`src/rtl/axis_rx_if.sv`:
```
// -----------------------------------------------------------------------------
// axis_rx_if
// Receive-side AXI-Stream bundle coming out of the MAC. There is no ready
// signal: the consumer always accepts.
//   rdata  [63:0] beat data, payload byte 0 of the beat at [63:56]
//   ruser  [79:0] [79:64] payload length, [63:16] source MAC, [15:0] EtherType
//   rkeep  [7:0]  byte enables, rkeep[7] qualifies [63:56]
//   rlast         last beat of the frame
//   rvalid        beat valid
// Modports: master (MAC side, drives) / slave (checker side, observes).
// -----------------------------------------------------------------------------
interface axis_rx_if;
  logic [63:0] rdata;
  logic [79:0] ruser;
  logic [7:0]  rkeep;
  logic        rlast;
  logic        rvalid;

  modport master (output rdata, ruser, rkeep, rlast, rvalid);
  modport slave  (input  rdata, ruser, rkeep, rlast, rvalid);
endinterface

```
`src/rtl/axis_rx_check_module.sv`:
```
// -----------------------------------------------------------------------------
// axis_rx_check_module
// Checks each received frame against its user-field length, an optional
// incrementing byte pattern and an external CRC verdict, then accumulates
// saturating statistics.
//
// Optional feature: define RX_CHECK_PATTERN_EN to enable the payload pattern
// check (byte n of a frame must equal n[7:0], and rkeep must be contiguous).
// Without it o_pat_err_cnt is tied to zero.
//
// Ports:
//   i_clk, i_rst          single clock, synchronous active-high reset
//   s_axis                axis_rx_if.slave receive stream
//   i_crc_valid/_error    CRC verdict strobe for the most recent frame
//   o_frame_cnt .. o_pat_err_cnt   saturating frame/error counters
//   o_byte_cnt            total payload bytes, saturating
//   o_frame_done          one-cycle pulse when a frame is finalized
//   o_frame_pass          verdict of the last finalized frame
//   o_last_src_mac        source MAC of the last finalized frame
// -----------------------------------------------------------------------------
module axis_rx_check_module #(
  parameter int P_CRC_TIMEOUT = 16,
  parameter int P_CNT_W       = 32
) (
  input  logic               i_clk,
  input  logic               i_rst,
  axis_rx_if.slave           s_axis,
  input  logic               i_crc_error,
  input  logic               i_crc_valid,
  output logic [P_CNT_W-1:0] o_frame_cnt,
  output logic [P_CNT_W-1:0] o_good_cnt,
  output logic [P_CNT_W-1:0] o_crc_err_cnt,
  output logic [P_CNT_W-1:0] o_len_err_cnt,
  output logic [P_CNT_W-1:0] o_pat_err_cnt,
  output logic [47:0]        o_byte_cnt,
  output logic               o_frame_done,
  output logic               o_frame_pass,
  output logic [47:0]        o_last_src_mac
);

  localparam int LP_TMR_W = $clog2(P_CRC_TIMEOUT + 1);

  typedef enum logic [1:0] {S_IDLE, S_RECV, S_WAIT_CRC} state_t;

  state_t              r_state;
  logic [31:0]         r_frame_bytes;
  logic                r_pat_err;
  logic [15:0]         r_len;
  logic [47:0]         r_mac;
  logic [LP_TMR_W-1:0] r_timer;

  // Finalization stage: the verdict cycle loads these, the next cycle counts.
  logic        r_fin_pend;
  logic [31:0] r_fin_bytes;
  logic        r_fin_crc_err;
  logic        r_fin_len_err;
  logic        r_fin_pat_err;
  logic [47:0] r_fin_mac;

  logic [3:0]  w_popcnt;
  logic        w_start;
  logic [31:0] w_base;
  logic [31:0] w_acc_bytes;
  logic        w_beat_pat_err;
  logic        w_acc_pat;
  logic [15:0] w_cur_len;
  logic [47:0] w_cur_mac;
  logic        w_timeout;
  logic        w_fin_good;
  logic [48:0] w_byte_sum;

  function automatic logic [P_CNT_W-1:0] sat_inc(input logic [P_CNT_W-1:0] v);
    return (&v) ? v : v + P_CNT_W'(1);
  endfunction

  // NOTE: every signal assigned in always_comb gets a default first, so no
  // path can leave it unassigned and infer a latch.
  always_comb begin
    w_popcnt = '0;
    for (int i = 0; i < 8; i++) w_popcnt = w_popcnt + {3'b000, s_axis.rkeep[i]};
  end

  // Any beat seen outside RECV is the first beat of a new frame.
  assign w_start     = (r_state != S_RECV);
  assign w_base      = w_start ? 32'd0 : r_frame_bytes;
  assign w_acc_bytes = w_base + {28'd0, w_popcnt};
  assign w_cur_len   = w_start ? s_axis.ruser[79:64] : r_len;
  assign w_cur_mac   = w_start ? s_axis.ruser[63:16] : r_mac;
  assign w_timeout   = (r_timer == LP_TMR_W'(P_CRC_TIMEOUT - 1));

`ifdef RX_CHECK_PATTERN_EN
  // Expected value of each enabled lane is the frame byte index; the index
  // advances only on enabled lanes so a sparse rkeep still counts set bits.
  always_comb begin
    logic [7:0] v_idx;
    w_beat_pat_err = (s_axis.rkeep != ~(8'hFF >> w_popcnt));
    v_idx          = w_base[7:0];
    for (int i = 0; i < 8; i++) begin
      if (s_axis.rkeep[7-i]) begin
        if (s_axis.rdata[63-8*i -: 8] != v_idx) w_beat_pat_err = 1'b1;
        v_idx = v_idx + 8'd1;
      end
    end
  end
`else
  assign w_beat_pat_err = 1'b0;
`endif

  assign w_acc_pat = (w_start ? 1'b0 : r_pat_err) | w_beat_pat_err;

  // NOTE: sequential state uses non-blocking assignments only, so every
  // right-hand side reads the pre-edge value regardless of statement order.
  always_ff @(posedge i_clk) begin
    if (i_rst) begin
      r_state       <= S_IDLE;
      r_frame_bytes <= '0;
      r_pat_err     <= 1'b0;
      r_len         <= '0;
      r_mac         <= '0;
      r_timer       <= '0;
      r_fin_pend    <= 1'b0;
      r_fin_bytes   <= '0;
      r_fin_crc_err <= 1'b0;
      r_fin_len_err <= 1'b0;
      r_fin_pat_err <= 1'b0;
      r_fin_mac     <= '0;
    end else begin
      r_fin_pend <= 1'b0;

      // Beat accumulation is the same in every state.
      if (s_axis.rvalid) begin
        r_frame_bytes <= w_acc_bytes;
        r_pat_err     <= w_acc_pat;
        r_len         <= w_cur_len;
        r_mac         <= w_cur_mac;
        r_timer       <= '0;
      end

      case (r_state)
        S_IDLE, S_RECV: begin
          if (s_axis.rvalid) begin
            if (!s_axis.rlast) begin
              r_state <= S_RECV;
            end else if (i_crc_valid) begin
              r_fin_pend    <= 1'b1;
              r_fin_bytes   <= w_acc_bytes;
              r_fin_crc_err <= i_crc_error;
              r_fin_len_err <= (w_acc_bytes != {16'd0, w_cur_len});
              r_fin_pat_err <= w_acc_pat;
              r_fin_mac     <= w_cur_mac;
              r_state       <= S_IDLE;
            end else begin
              r_state <= S_WAIT_CRC;
            end
          end
        end

        S_WAIT_CRC: begin
          // A new beat or a timeout forces a CRC-error verdict; a verdict in
          // the same cycle as a new beat still belongs to the pending frame.
          if (i_crc_valid || s_axis.rvalid || w_timeout) begin
            r_fin_pend    <= 1'b1;
            r_fin_bytes   <= r_frame_bytes;
            r_fin_crc_err <= i_crc_valid ? i_crc_error : 1'b1;
            r_fin_len_err <= (r_frame_bytes != {16'd0, r_len});
            r_fin_pat_err <= r_pat_err;
            r_fin_mac     <= r_mac;
            if (!s_axis.rvalid)     r_state <= S_IDLE;
            else if (s_axis.rlast)  r_state <= S_WAIT_CRC;
            else                    r_state <= S_RECV;
          end else begin
            r_timer <= r_timer + LP_TMR_W'(1);
          end
        end

        default: r_state <= S_IDLE;
      endcase
    end
  end

  assign w_fin_good = !(r_fin_crc_err || r_fin_len_err || r_fin_pat_err);
  assign w_byte_sum = {1'b0, o_byte_cnt} + {17'd0, r_fin_bytes};

  always_ff @(posedge i_clk) begin
    if (i_rst) begin
      o_frame_done   <= 1'b0;
      o_frame_pass   <= 1'b0;
      o_frame_cnt    <= '0;
      o_good_cnt     <= '0;
      o_crc_err_cnt  <= '0;
      o_len_err_cnt  <= '0;
`ifdef RX_CHECK_PATTERN_EN
      o_pat_err_cnt  <= '0;
`endif
      o_byte_cnt     <= '0;
      o_last_src_mac <= '0;
    end else begin
      o_frame_done <= r_fin_pend;
      if (r_fin_pend) begin
        o_frame_cnt <= sat_inc(o_frame_cnt);
        if (w_fin_good)    o_good_cnt    <= sat_inc(o_good_cnt);
        if (r_fin_crc_err) o_crc_err_cnt <= sat_inc(o_crc_err_cnt);
        if (r_fin_len_err) o_len_err_cnt <= sat_inc(o_len_err_cnt);
`ifdef RX_CHECK_PATTERN_EN
        if (r_fin_pat_err) o_pat_err_cnt <= sat_inc(o_pat_err_cnt);
`endif
        o_byte_cnt     <= w_byte_sum[48] ? '1 : w_byte_sum[47:0];
        o_last_src_mac <= r_fin_mac;
        o_frame_pass   <= w_fin_good;
      end
    end
  end

`ifndef RX_CHECK_PATTERN_EN
  assign o_pat_err_cnt = '0;
`endif

endmodule

```
`src/flat_wrapper.sv`:
```
// flat-port wrapper written by rule: the top's interface ports become plain ports
module axis_rx_check_module_flat 
#(
  parameter int P_CRC_TIMEOUT = 16,
  parameter int P_CNT_W       = 32
)
  (i_clk, i_rst, i_crc_error, i_crc_valid, o_frame_cnt, o_good_cnt, o_crc_err_cnt, o_len_err_cnt, o_pat_err_cnt, o_byte_cnt, o_frame_done, o_frame_pass, o_last_src_mac, s_axis_rdata, s_axis_ruser, s_axis_rkeep, s_axis_rlast, s_axis_rvalid);
  axis_rx_if s_axis_i ();
  input  logic i_clk;
  input  logic i_rst;
  input  logic i_crc_error;
  input  logic i_crc_valid;
  output logic [P_CNT_W-1:0] o_frame_cnt;
  output logic [P_CNT_W-1:0] o_good_cnt;
  output logic [P_CNT_W-1:0] o_crc_err_cnt;
  output logic [P_CNT_W-1:0] o_len_err_cnt;
  output logic [P_CNT_W-1:0] o_pat_err_cnt;
  output logic [47:0] o_byte_cnt;
  output logic o_frame_done;
  output logic o_frame_pass;
  output logic [47:0] o_last_src_mac;
  input wire logic [$bits(s_axis_i.rdata)-1:0] s_axis_rdata;
  input wire logic [$bits(s_axis_i.ruser)-1:0] s_axis_ruser;
  input wire logic [$bits(s_axis_i.rkeep)-1:0] s_axis_rkeep;
  input wire logic [$bits(s_axis_i.rlast)-1:0] s_axis_rlast;
  input wire logic [$bits(s_axis_i.rvalid)-1:0] s_axis_rvalid;
  assign s_axis_i.rdata = s_axis_rdata;
  assign s_axis_i.ruser = s_axis_ruser;
  assign s_axis_i.rkeep = s_axis_rkeep;
  assign s_axis_i.rlast = s_axis_rlast;
  assign s_axis_i.rvalid = s_axis_rvalid;
  axis_rx_check_module #(.P_CRC_TIMEOUT(P_CRC_TIMEOUT), .P_CNT_W(P_CNT_W)) u_core (.i_clk(i_clk), .i_rst(i_rst), .s_axis(s_axis_i), .i_crc_error(i_crc_error), .i_crc_valid(i_crc_valid), .o_frame_cnt(o_frame_cnt), .o_good_cnt(o_good_cnt), .o_crc_err_cnt(o_crc_err_cnt), .o_len_err_cnt(o_len_err_cnt), .o_pat_err_cnt(o_pat_err_cnt), .o_byte_cnt(o_byte_cnt), .o_frame_done(o_frame_done), .o_frame_pass(o_frame_pass), .o_last_src_mac(o_last_src_mac));
endmodule
```
`config.mk`:
```
export PLATFORM = asap7
export DESIGN_NAME = axis_rx_check_module_flat
export DESIGN_NICKNAME = d
export VERILOG_FILES = /design/src/rtl/axis_rx_if.sv /design/src/rtl/axis_rx_check_module.sv /design/src/flat_wrapper.sv
export SDC_FILE = /design/constraint.sdc
export NUM_CORES = 1
export LEC_CHECK = 0
export ABC_AREA = 1
export BUFFER_PORTS_ARGS = -buffer_cell BUFx2_ASAP7_75t_R
export CAP_MARGIN = 20
export CORE_ASPECT_RATIO = 1.25
export CORE_MARGIN = 1
export CORE_UTILIZATION = 35
export CORNER = WC
export CTS_BUF_LIST = BUFx4_ASAP7_75t_R
export DETAILED_ROUTE_END_ITERATION = 7
export GPL_TIMING_DRIVEN = 0
export SLEW_MARGIN = 20
export SYNTH_ARGS = -nofsm -noshare
export SYNTH_HDL_FRONTEND = slang
export SYNTH_SLANG_ARGS = --single-unit
```
`constraint.sdc`:
```
# times in ps, capacitances in fF
create_clock -name i_clk -period 1620 [get_ports i_clk]
set_input_delay 405 -clock i_clk [delete_from_list [all_inputs] [get_ports i_clk]]
set_output_delay 405 -clock i_clk [all_outputs]
set_load 5 [all_outputs]
```
==> impl_results.md, run 1 <==
* Status: completed
* Largest area contributor in the netlist: DFFHQNx1
* Rows at 129
* Fin. Hold Viols at 0
* Initial detailed-routing violation count at 414
* Largest net degree at the start of global routing at 14
* Via/cell ratio at roughly 7
* Initial cell density of the core at 0.3521
* Core Region at 974.3 um2
* Minimum clock period at 1314 ps
* Share of cells above drive strength 1 at 0.3332
* Ys async rst share at 0
* Vias in the first global route at approximately 23000
* Nets at 3403
* Worst-case clock buffer depth at 3
* Max Cap Viol at 0
* Finished Core Util at 0.3996
* IO Pins at 416
* Placed cell areas at around 380 um2
* Seq pwr share at 0.479
* Total congestion overflow at 0
* Hold Path Class: reg2reg
* Highest-count cells in the layout ignoring fill and taps: BUFx2 (483), INVx1 (458), DFFHQNx1 (414)
* DRC Markers at 0
* Die W at 30.00 um
* Sequential area share after synthesis at 0.3519
* P_sw at between 0.15 and 0.2 mW
* Max VDD drop at between 0.5 and 0.6 mV
* Clk_skew at about 16 ps
* Class of the most critical setup path: in2reg
* Crit. End Element: flip-flop
* ANT nets after route at 0
* Port Buf Inserts at 303
* Logic pwr share at 0.162
* Total GRT Usage at 0.09809
* Synthesis Warnings at 1
* CTS Hold Buffers Added at 0
* Wire per inst at roughly 2.5 um
* Via count at 25344
* First-pass GRT wire length at 13470 um
* Worst Max-Slew Pin Slew at 187.3 ps
* Clock share of power at 0.359
* CTS sink count at 414
* Clock tree root driver cell: BUFx4
* #FFs+latches synth at about 410
* WP data arrival at about 1400 ps
* Final Max Slew Viols at 0
* Top_reg_cell synth: DFFHQNx1
* Clock-pin slew on the worst setup and hold paths at 28 ps
* P per Cell Area at around 1400 mW/mm2
* Chip height at roughly 37 um
* Switching Share at 0.2811
* Top cell type's share of synthesized area at 0.3519
* Post-CTS Setup Inserts at 0
* Final instance area at 389.3 um2
* Slew margin rel. at 0.4146
* Setup TNS Final at 0 ps
* Worst setup margin at slightly above 300 ps
* Final HPWL DP at approximately 7300 um
* Htree depth at 3
* Synth area leaders: DFFHQNx1 (35%), AOI21x1 (6.8%), AO21x1 (6.6%)
* Crit path required time at 1753 ps
* Int Power at 0.3838 mW
* Area growth syn-to-layout at 13.48%
* Netlist cell types at 40
* CTS buffer count at a little under 80
* Crit start category: input port
* Crit path max fanout at 10
* CTS resizes at 0
* Max Clock Freq at 760.9 MHz
* LEAKAGE at 5067 nW
* Final Routed Wirelength at 9211 um
* Most frequent standard cell in the layout excluding fill and tap cells: BUFx2
* Post-Syn Instances at 2825
* Die area at 0.001110 mm2
* 1st-pass router iterations at 4
* Mean area per synthesized cell at 0.1214 um2
* Period utilisation layout at 0.8112
* Pre-CTS WS at 144.4 ps
* Ant diodes at 0
* TritonCTS clock tree: done
* Worst skew pair latency at 166 ps
* # setup viols final at 0
* GP Congestion at 0.6053
* RSZ-0062 raised after global routing: no
* Synth Cell Area at 343.1 um2
## critical path: stages
cell     delay [ps]
BUFx2            28
XOR2x2           53
FAx1             83
FAx1             86
INVx1            29
FAx1             34
INVx1            30
FAx1            127
FAx1             61
INVx1            42
AO21x1           46
AND2x2           36
AOI21x1          20
BUFx6f           42
NOR2x1           37
NAND2x1          56
NAND2x1          40
AOI21x1          24
NOR2x1           22
NAND2x1          35
NOR3x1           32
NAND3x1          31
OAI21x1          22
OAI21x1          19
## power by group through the flow
stage                     combinational (mW)  clock [mW]  sequential [mW]
after floorplan                       0.0711           0            0.266
after global placement                0.0882           0            0.268
after detailed placement              0.0883           0            0.268
after CTS                             0.0884       0.198            0.259
after global routing                  0.0921       0.208            0.260
final                                 0.0876       0.194            0.259
## worst paths after layout
| check | start | endpoint | slack [ps] | cells past startpoint |
|---|---|---|---|---|
| worst min register to register | u_core.r_fin_mac[33] | u_core.r_fin_mac[33] | 75 | 1 |
| worst max-delay path | s_axis_rkeep[1] | u_core.r_fin_len_err | 306 | 24 |
| worst min-delay path | u_core.r_fin_mac[33] | u_core.r_fin_mac[33] | 75 | 1 |
| worst max register to register | u_core.r_state[0] | u_core.r_fin_len_err | 428 | 24 |
## flip-flops by register name, summed over array words and instances (netlist names), 5 cells and up
register and count:
u_core.r_mac 48, u_core.r_frame_bytes 32, u_core.o_crc_err_cnt 32, u_core.o_good_cnt 32
u_core.o_last_src_mac 48, u_core.r_fin_mac 48, u_core.o_len_err_cnt 32, u_core.r_timer 5
u_core.r_fin_bytes 32, u_core.o_byte_cnt 48, u_core.o_frame_cnt 32, u_core.r_len 16
## per-layer routing
layer  wire length, um  track usage  vias up
M6                   0            0        0
M3                4434       0.2017     1184
M7                   0            0        -
M1                   -            -    10049
M2                3679       0.2215    13827
M5                 339      0.02533        6
M4                 758      0.02874      278
## through the flow
stage | power (mW) | cells | hold slack, ps
3_3_place_gp | 0.3557 | 3482 | 74.25
3_5_place_dp | 0.3560 | 3482 | 75.09
2_1_floorplan | 0.3375 | 2856 | 72.84
5_1_grt | 0.5596 | 3621 | 77.34
6_report | 0.5409 | 3621 | 74.92
4_1_cts | 0.5452 | 3621 | 75.41
## synth_stat cells, types with 2 or more instances
| master | instances |
|---|---|
| OR5x1 | 7 |
| INVx2 | 13 |
| OR4x1 | 11 |
| INVx1 | 458 |
| AO221x1 | 3 |
| NOR2x2 | 6 |
| BUFx2 | 180 |
| AND5x1 | 14 |
| NOR3x1 | 12 |
| NAND3x1 | 34 |
| DFFHQNx1 | 414 |
| XOR2x2 | 93 |
| OA211x2 | 17 |
| FAx1 | 7 |
| AO32x1 | 14 |
| MAJx2 | 7 |
| OR3x1 | 21 |
| XNOR2x2 | 25 |
| OA21x2 | 190 |
| AOI211x1 | 8 |
| OR2x2 | 13 |
| AND3x1 | 153 |
| AO21x1 | 258 |
| AOI221x1 | 24 |
| OAI22x1 | 61 |
| NOR2x1 | 191 |
| NAND2x1 | 181 |
| AND4x1 | 26 |
| OAI21x1 | 52 |
| AO22x1 | 19 |
| BUFx3 | 4 |
| AND2x2 | 96 |
| BUFx6f | 5 |
| AOI21x1 | 199 |
| NAND2x2 | 3 |
| AND2x4 | 2 |
## cell type report
class / instances / area (um2)
flip-flops and latches: 414 / 120.7
inverters: 471 / 20.79
well taps: 323 / 9.419
clock inverters: 31 / 2.347
fillers: 5182 / 585.0
plain buffers: 190 / 14.46
tie cells: 32 / 1.400
repair buffers: 303 / 22.09
multi-input cells: 1749 / 187.1
clock buffers: 108 / 11.02
## logic make-up after synthesis
family | count (synthesis) | share of synthesized area
AO/OA/AOI/OAI | 845 | 0.2710
AND/OR/NAND/NOR | 772 | 0.2122
buffers and inverters | 661 | 0.1028
flip-flops | 414 | 0.3519
XOR/XNOR | 118 | 0.05516
adder cells (fa/ha/maj) | 14 | 0.006842
other | 1 | 0.0001275
(Power assumes the default switching activity.)
==> run 2, diff against run 1 <==
Clock period 1620 ps to 1210 ps, I/O delays scaled along.
==> impl_results.md, run 2 (same netlist as run 1, synthesis figures left out) <==
* Status: completed (unchanged)
* Hold Path Depth at 1 (unchanged)
* CTS Hold Buffers Added at 0 (unchanged)
* Worst-case clock buffer depth at 3 (unchanged)
* Setup TNS Final at 0 ps (unchanged)
* CTS resizes at 0 (unchanged)
* Share of cells above drive strength 1 at 0.3316 (was 0.3332)
* RSZ-0062 raised after global routing: no (unchanged)
* Die area at 0.001110 mm2 (unchanged)
* Register area at 120.7 um2 (unchanged)
* R2R Setup Slk at 45 ps (was 428 ps)
* Worst skew pair latency at 164 ps (was 166 ps)
* ANT nets after route at 0 (unchanged)
* Class of the most critical setup path: in2reg (unchanged)
* Die W at 30.00 um (unchanged)
* Total congestion overflow at 0 (unchanged)
* Pre-CTS WS at -156.6 ps (was 144.4 ps)
* Final HPWL DP at 7304 um (was 7316 um)
* WP data arrival at 1317 ps (was 1447 ps)
* Wire per inst at 2.552 um (was 2.544 um)
* LEAKAGE at 5061 nW (was 5067 nW)
* R2R depth at 22 (was 24)
* Final Routed Wirelength at 9213 um (was 9211 um)
* Total GRT Usage at 0.09788 (was 0.09809)
* GP Congestion at 0.6021 (was 0.6053)
* Placed cell areas at 376.0 um2 (was 375.9 um2)
* First-pass GRT wire length at 13400 um (was 13470 um)
* Initial cell density of the core at 0.3521 (unchanged)
* Via count at 25300 (was 25344)
* Routed length on M3 at 4464 um (was 4434 um)
* Core Region at 974.3 um2 (unchanged)
* Highest-count cells in the layout ignoring fill and taps: BUFx2 (482), INVx1 (458), DFFHQNx1 (414) (was BUFx2 (483), INVx1 (458), DFFHQNx1 (414))
* Rows at 129 (unchanged)
* Htree depth at 3 (unchanged)
* Initial detailed-routing violation count at 437 (was 414)
* Vias in the first global route at 23371 (was 23358)
* Clk_skew at 16.76 ps (was 15.95 ps)
* Port Buf Inserts at 303 (unchanged)
* Slew margin rel. at 0.3750 (was 0.4146)
* Hold Path Class: reg2reg (unchanged)
* Area growth syn-to-layout at 13.27% (was 13.48%)
* Final Max Slew Viols at 0 (unchanged)
* DRC Markers at 0 (unchanged)
* P per Cell Area at 1845 mW/mm2 (was 1389 mW/mm2)
* Fin. Hold Viols at 0 (unchanged)
* Ant diodes at 0 (unchanged)
* CTS buffer count at 77 (unchanged)
* Finished Core Util at 0.3989 (was 0.3996)
* Post-CTS Setup Inserts at 0 (unchanged)
* Fill count at 5149 (was 5182)
* Clock tree root driver cell: BUFx4 (unchanged)
* IO Pins at 416 (unchanged)
* DRT M2 WL at 3592 um (was 3679 um)
* 1st-pass router iterations at 4 (unchanged)
* M4 wire length at 800 um (was 758 um)
* Minimum clock period at 1184 ps
* Multi-input logic area at 187.2 um2 (was 187.1 um2)
* Crit. End Element: flip-flop (unchanged)
* Chip height at 37.00 um (unchanged)
* Crit start category: input port (unchanged)
* Max VDD drop at 0.5841 mV (was 0.5107 mV)
* # setup viols final at 0 (unchanged)
* Worst setup margin at 25.73 ps (was 305.8 ps)
* Fin Hold WS at 75.24 ps (was 74.92 ps)
* Clock-pin slew on the worst setup and hold paths at 26 ps (was 28 ps)
* Most frequent standard cell in the layout excluding fill and tap cells: BUFx2 (unchanged)
* TritonCTS clock tree: done (unchanged)
* Crit path required time at 1342 ps (was 1753 ps)
* Largest net degree at the start of global routing at 13 (was 14)
* Max Clock Freq at 844.4 MHz
* Max Cap Viol at 0 (unchanged)
* Crit path max fanout at 6 (was 10)
* Via/cell ratio at 7.008 (was 6.999)
* Final instance area at 388.6 um2 (was 389.3 um2)
* Worst Max-Slew Pin Slew at 200.0 ps (was 187.3 ps)
* Nets at 3403 (unchanged)
* Period utilisation layout at 0.9787
* CTS sink count at 414 (unchanged)
[run 2: power by group]
| group | internal, mW | switching, mW | leakage, nW |
|---|---|---|---|
| clock | 0.131 | 0.123 | 200 |
| combinational | 0.0482 | 0.0642 | 3790 |
| sequential | 0.335 | 0.0104 | 1070 |
| total | 0.514 | 0.198 | 5060 |
[run 2: final timing paths]
kind,to,from
setup / recovery,u_core.r_fin_len_err,s_axis_rkeep[1]
hold / removal,u_core.r_fin_mac[27],u_core.r_fin_mac[27]
setup reg to reg,u_core.r_fin_len_err,u_core.r_state[0]
hold reg to reg,u_core.r_fin_mac[27],u_core.r_fin_mac[27]
[run 2: worst max-delay path: stages]
cell     delay (ps)
BUFx2            28
XOR2x2           53
FAx1             86
FAx1             87
INVx1            29
FAx1             35
INVx1            30
FAx1            112
FAx1             53
INVx1            41
FAx1             39
BUFx3            50
MAJx2            45
OR3x1            64
NOR3x1           46
NOR2x2           29
XNOR2x2          62
NAND3x1          26
NOR2x1           27
NAND3x1          24
OAI21x1          23
OAI21x1          20
[run 2: per-stage QoR]
step	total power [mW]	instances
6_report	0.7171	3610
5_1_grt	0.7406	3610
4_1_cts	0.7218	3610
3_5_place_dp	0.4750	3482
3_3_place_gp	0.4747	3482
2_1_floorplan	0.4503	2856
[run 2: routing by layer]
metal | up-vias | track usage | share of wire
M2 | 13804 | 0.2156 | 0.39
M1 | 10038 | - | -
M6 | 0 | 0 | 0
M5 | 2 | 0.02609 | 0.039
M3 | 1172 | 0.2032 | 0.48
M4 | 284 | 0.03134 | 0.087
M7 | - | 0 | 0
[run 2: area by class of cell]
class                           count  area share
Inverter                          471     0.05350
Sequential cell                   414      0.3107
Timing Repair Buffer              303     0.05684
Tie cell                           32    0.003602
Clock inverter                     17    0.003077
Multi-Input combinational cell   1749      0.4817
Buffer                            190     0.03726
Tap cell                          323     0.02424
Clock buffer                      111     0.02915
==> run 3, diff against run 2 <==
--- a/config.mk
+++ b/config.mk
@@ -12,3 +12,3 @@
 export CORE_MARGIN = 1
-export CORE_UTILIZATION = 35
+export CORE_UTILIZATION = 38
 export CORNER = WC
==> constraint.sdc (replaced) <==
# times in ps, capacitances in fF
create_clock -name i_clk -period 1210 [get_ports i_clk]
set_input_delay 242 -clock i_clk [delete_from_list [all_inputs] [get_ports i_clk]]
set_output_delay 242 -clock i_clk [all_outputs]
set_load 5 [all_outputs]
==> impl_results.md, run 3 (same netlist as run 1, synthesis figures left out) <==
* Clock-pin slew on the worst setup and hold paths at 27 ps (was 26 ps)
* # setup viols final at 0 (unchanged)
* ANT nets after route at 0 (unchanged)
* Initial detailed-routing violation count at 414 (was 437)
* Max Clock Freq at 868.6 MHz (was 844.4 MHz)
* Clk_skew at 14.63 ps (was 16.76 ps)
* R2R depth at 21 (was 22)
* Highest-count cells in the layout ignoring fill and taps: BUFx2 (482), INVx1 (458), DFFHQNx1 (414) (unchanged)
* Switching Share at 0.2781 (was 0.2757)
* Class of the most critical setup path: reg2reg (was in2reg)
* Status: completed (unchanged)
* DRC Markers at 0 (unchanged)
* Clock share of power at 0.354 (about the same)
* Share of cells above drive strength 1 at 0.3318 (was 0.3316)
* Total GRT Usage at 0.1031 (was 0.09788)
* Via/cell ratio at 7.119 (was 7.008)
* Seq pwr share at 0.483 (was 0.484)
* Ant diodes at 0 (unchanged)
* Final HPWL DP at 7087 um (was 7304 um)
* Vias in the first global route at 23219 (was 23371)
* Crit start category: flip-flop (was input port)
* RSZ-0062 raised after global routing: no (unchanged)
* Worst setup path startpoint: u_core.r_state[0] (was s_axis_rkeep[1])
* Logic pwr share at 0.163 (was 0.162)
* 1st-pass router iterations at 4 (unchanged)
* Via count at 25641 (was 25300)
* DP Cell Count at 3470 (was 3482)
* Area growth syn-to-layout at 13.14% (was 13.27%)
* Setup TNS Final at 0 ps (unchanged)
* Rows at 124 (was 129)
* Period utilisation layout at 0.9515 (was 0.9787)
* Power Total at 0.7182 mW (was 0.7171 mW)
* Worst Max-Slew Pin Slew at 194.9 ps (was 200.0 ps)
* Wire per inst at 2.501 um (was 2.552 um)
* R2R Setup Slk at 59 ps (was 45 ps)
* Slew margin rel. at 0.3908 (was 0.3750)
* Total congestion overflow at 0 (unchanged)
* GP Congestion at 0.5866 (was 0.6021)
* Max VDD drop at 0.7483 mV (was 0.5841 mV)
* CTS sink count at 414 (unchanged)
* IO Pins at 416 (unchanged)
* P per Cell Area at 1850 mW/mm2 (was 1845 mW/mm2)
* Crit path max fanout at 19 (was 6)
* CTS buffer count at 77 (unchanged)
* Final Routed Wirelength at 9010 um (was 9213 um)
* WP data arrival at 1283 ps (was 1317 ps)
* Post-CTS Setup Inserts at 0 (unchanged)
* P_sw at 0.1997 mW (was 0.1977 mW)
* TritonCTS clock tree: done (unchanged)
* Finished Core Util at 0.4320 (was 0.3989)
* Reg-to-reg endpoint: u_core.r_fin_len_err (unchanged)
* Htree depth at 3 (unchanged)
* Final Max Slew Viols at 0 (unchanged)
* Most frequent standard cell in the layout excluding fill and tap cells: BUFx2 (unchanged)
* Die W at 28.88 um (was 30.00 um)
* Crit path required time at 1341 ps (was 1342 ps)
* Clock tree root driver cell: BUFx4 (unchanged)
* Fin. Hold Viols at 0 (unchanged)
* Core Region at 898.5 um2 (was 974.3 um2)
* Die area at 0.001028 mm2 (was 0.001110 mm2)
* Crit. End Element: flip-flop (unchanged)
* Setup crit end: u_core.r_fin_len_err (unchanged)
* Port Buf Inserts at 303 (unchanged)
* Initial cell density of the core at 0.3818 (was 0.3521)
* First-pass GRT wire length at 13260 um (was 13400 um)
* Fin Hold WS at 75.51 ps (was 75.24 ps)
* Chip height at 35.59 um (was 37.00 um)
* Int Power at 0.5134 mW (was 0.5144 mW)
* Fin cells at 3602 (was 3610)
* LEAKAGE at 5057 nW (was 5061 nW)
* Largest net degree at the start of global routing at 11 (was 13)
* Max Cap Viol at 0 (unchanged)
* CTS resizes at 0 (unchanged)
* CTS Hold Buffers Added at 0 (unchanged)
* Minimum clock period at 1151 ps (was 1184 ps)
* Worst-case clock buffer depth at 3 (unchanged)
* Nets at 3402 (was 3403)
* Hold Path Depth at 1 (unchanged)
* FF-to-FF Start: u_core.r_state[0] (unchanged)
* Worst skew pair latency at 161 ps (was 164 ps)
* Hold Path Class: reg2reg (unchanged)
==> run 3: cell type report <==
class / count / area [um2]
inverter: 471 / 20.79
tie: 32 / 1.400
clock buffer: 110 / 11.23
timing repair buffer: 303 / 22.09
tap: 311 / 9.069
fill: 4949 / 510.4
buffer: 189 / 14.39
sequential: 414 / 120.7
clock inverter: 23 / 1.414
multi-input combinational: 1749 / 187.1
==> run 3: how the worst min path moves through the flow <==
stage | to | slack [ps] | start
after floorplan | u_core.r_fin_mac[0] | 73 | u_core.r_fin_mac[0]
final | u_core.r_fin_mac[17] | 76 | u_core.r_fin_mac[17]
after global routing | u_core.r_fin_mac[11] | 76 | u_core.r_fin_mac[11]
after detailed placement | u_core.r_fin_mac[45] | 75 | u_core.r_fin_mac[45]
after CTS | u_core.r_fin_mac[11] | 76 | u_core.r_fin_mac[11]
after global placement | u_core.r_fin_mac[35] | 74 | u_core.r_fin_mac[35]
==> run 3: layer usage <==
layer  part of all wire  vias up  track usage  wire (um)
M6                    0        0            0          0
M5                0.031        0      0.02387        276
M1                    -    10041            -          -
M3                 0.50     1285       0.2162       4472
M4                0.078      283      0.02358        707
M7                    0        -            0          0
M2                 0.39    14032       0.2354       3553
==> run 3: metrics by stage <==
| stage | area [um2] | setup WS, ps |
|---|---|---|
| floorplan | 344.4 | 38.67 |
| global placement | 375.6 | -90.69 |
| detailed placement | 375.6 | -93.51 |
| CTS | 388.2 | 34.17 |
| global route | 388.2 | 28.70 |
| finish | 388.2 | 58.69 |
==> run 3: worst max-delay path: stages (launching register included) <==
cell      delay (ps)
DFFHQNx1         119
INVx2             38
NAND2x1           34
BUFx3             60
BUFx2             73
BUFx2            116
BUFx2             85
NOR2x1            34
FAx1              39
INVx1             42
FAx1              38
BUFx2             59
MAJx2             52
OR3x1             59
NOR3x1            36
NOR2x1            43
XNOR2x2           69
NAND3x1           27
NOR2x1            24
NAND3x1           22
OAI21x1           22
OAI21x1           19
==> run 3: power groups by stage <==
stage | Combinational, mW | Sequential [mW] | Clock [mW]
after floorplan | 0.0941 | 0.356 | 0
after global placement | 0.117 | 0.358 | 0
after detailed placement | 0.117 | 0.358 | 0
after CTS | 0.118 | 0.347 | 0.257
after global routing | 0.122 | 0.347 | 0.272
final | 0.117 | 0.347 | 0.255
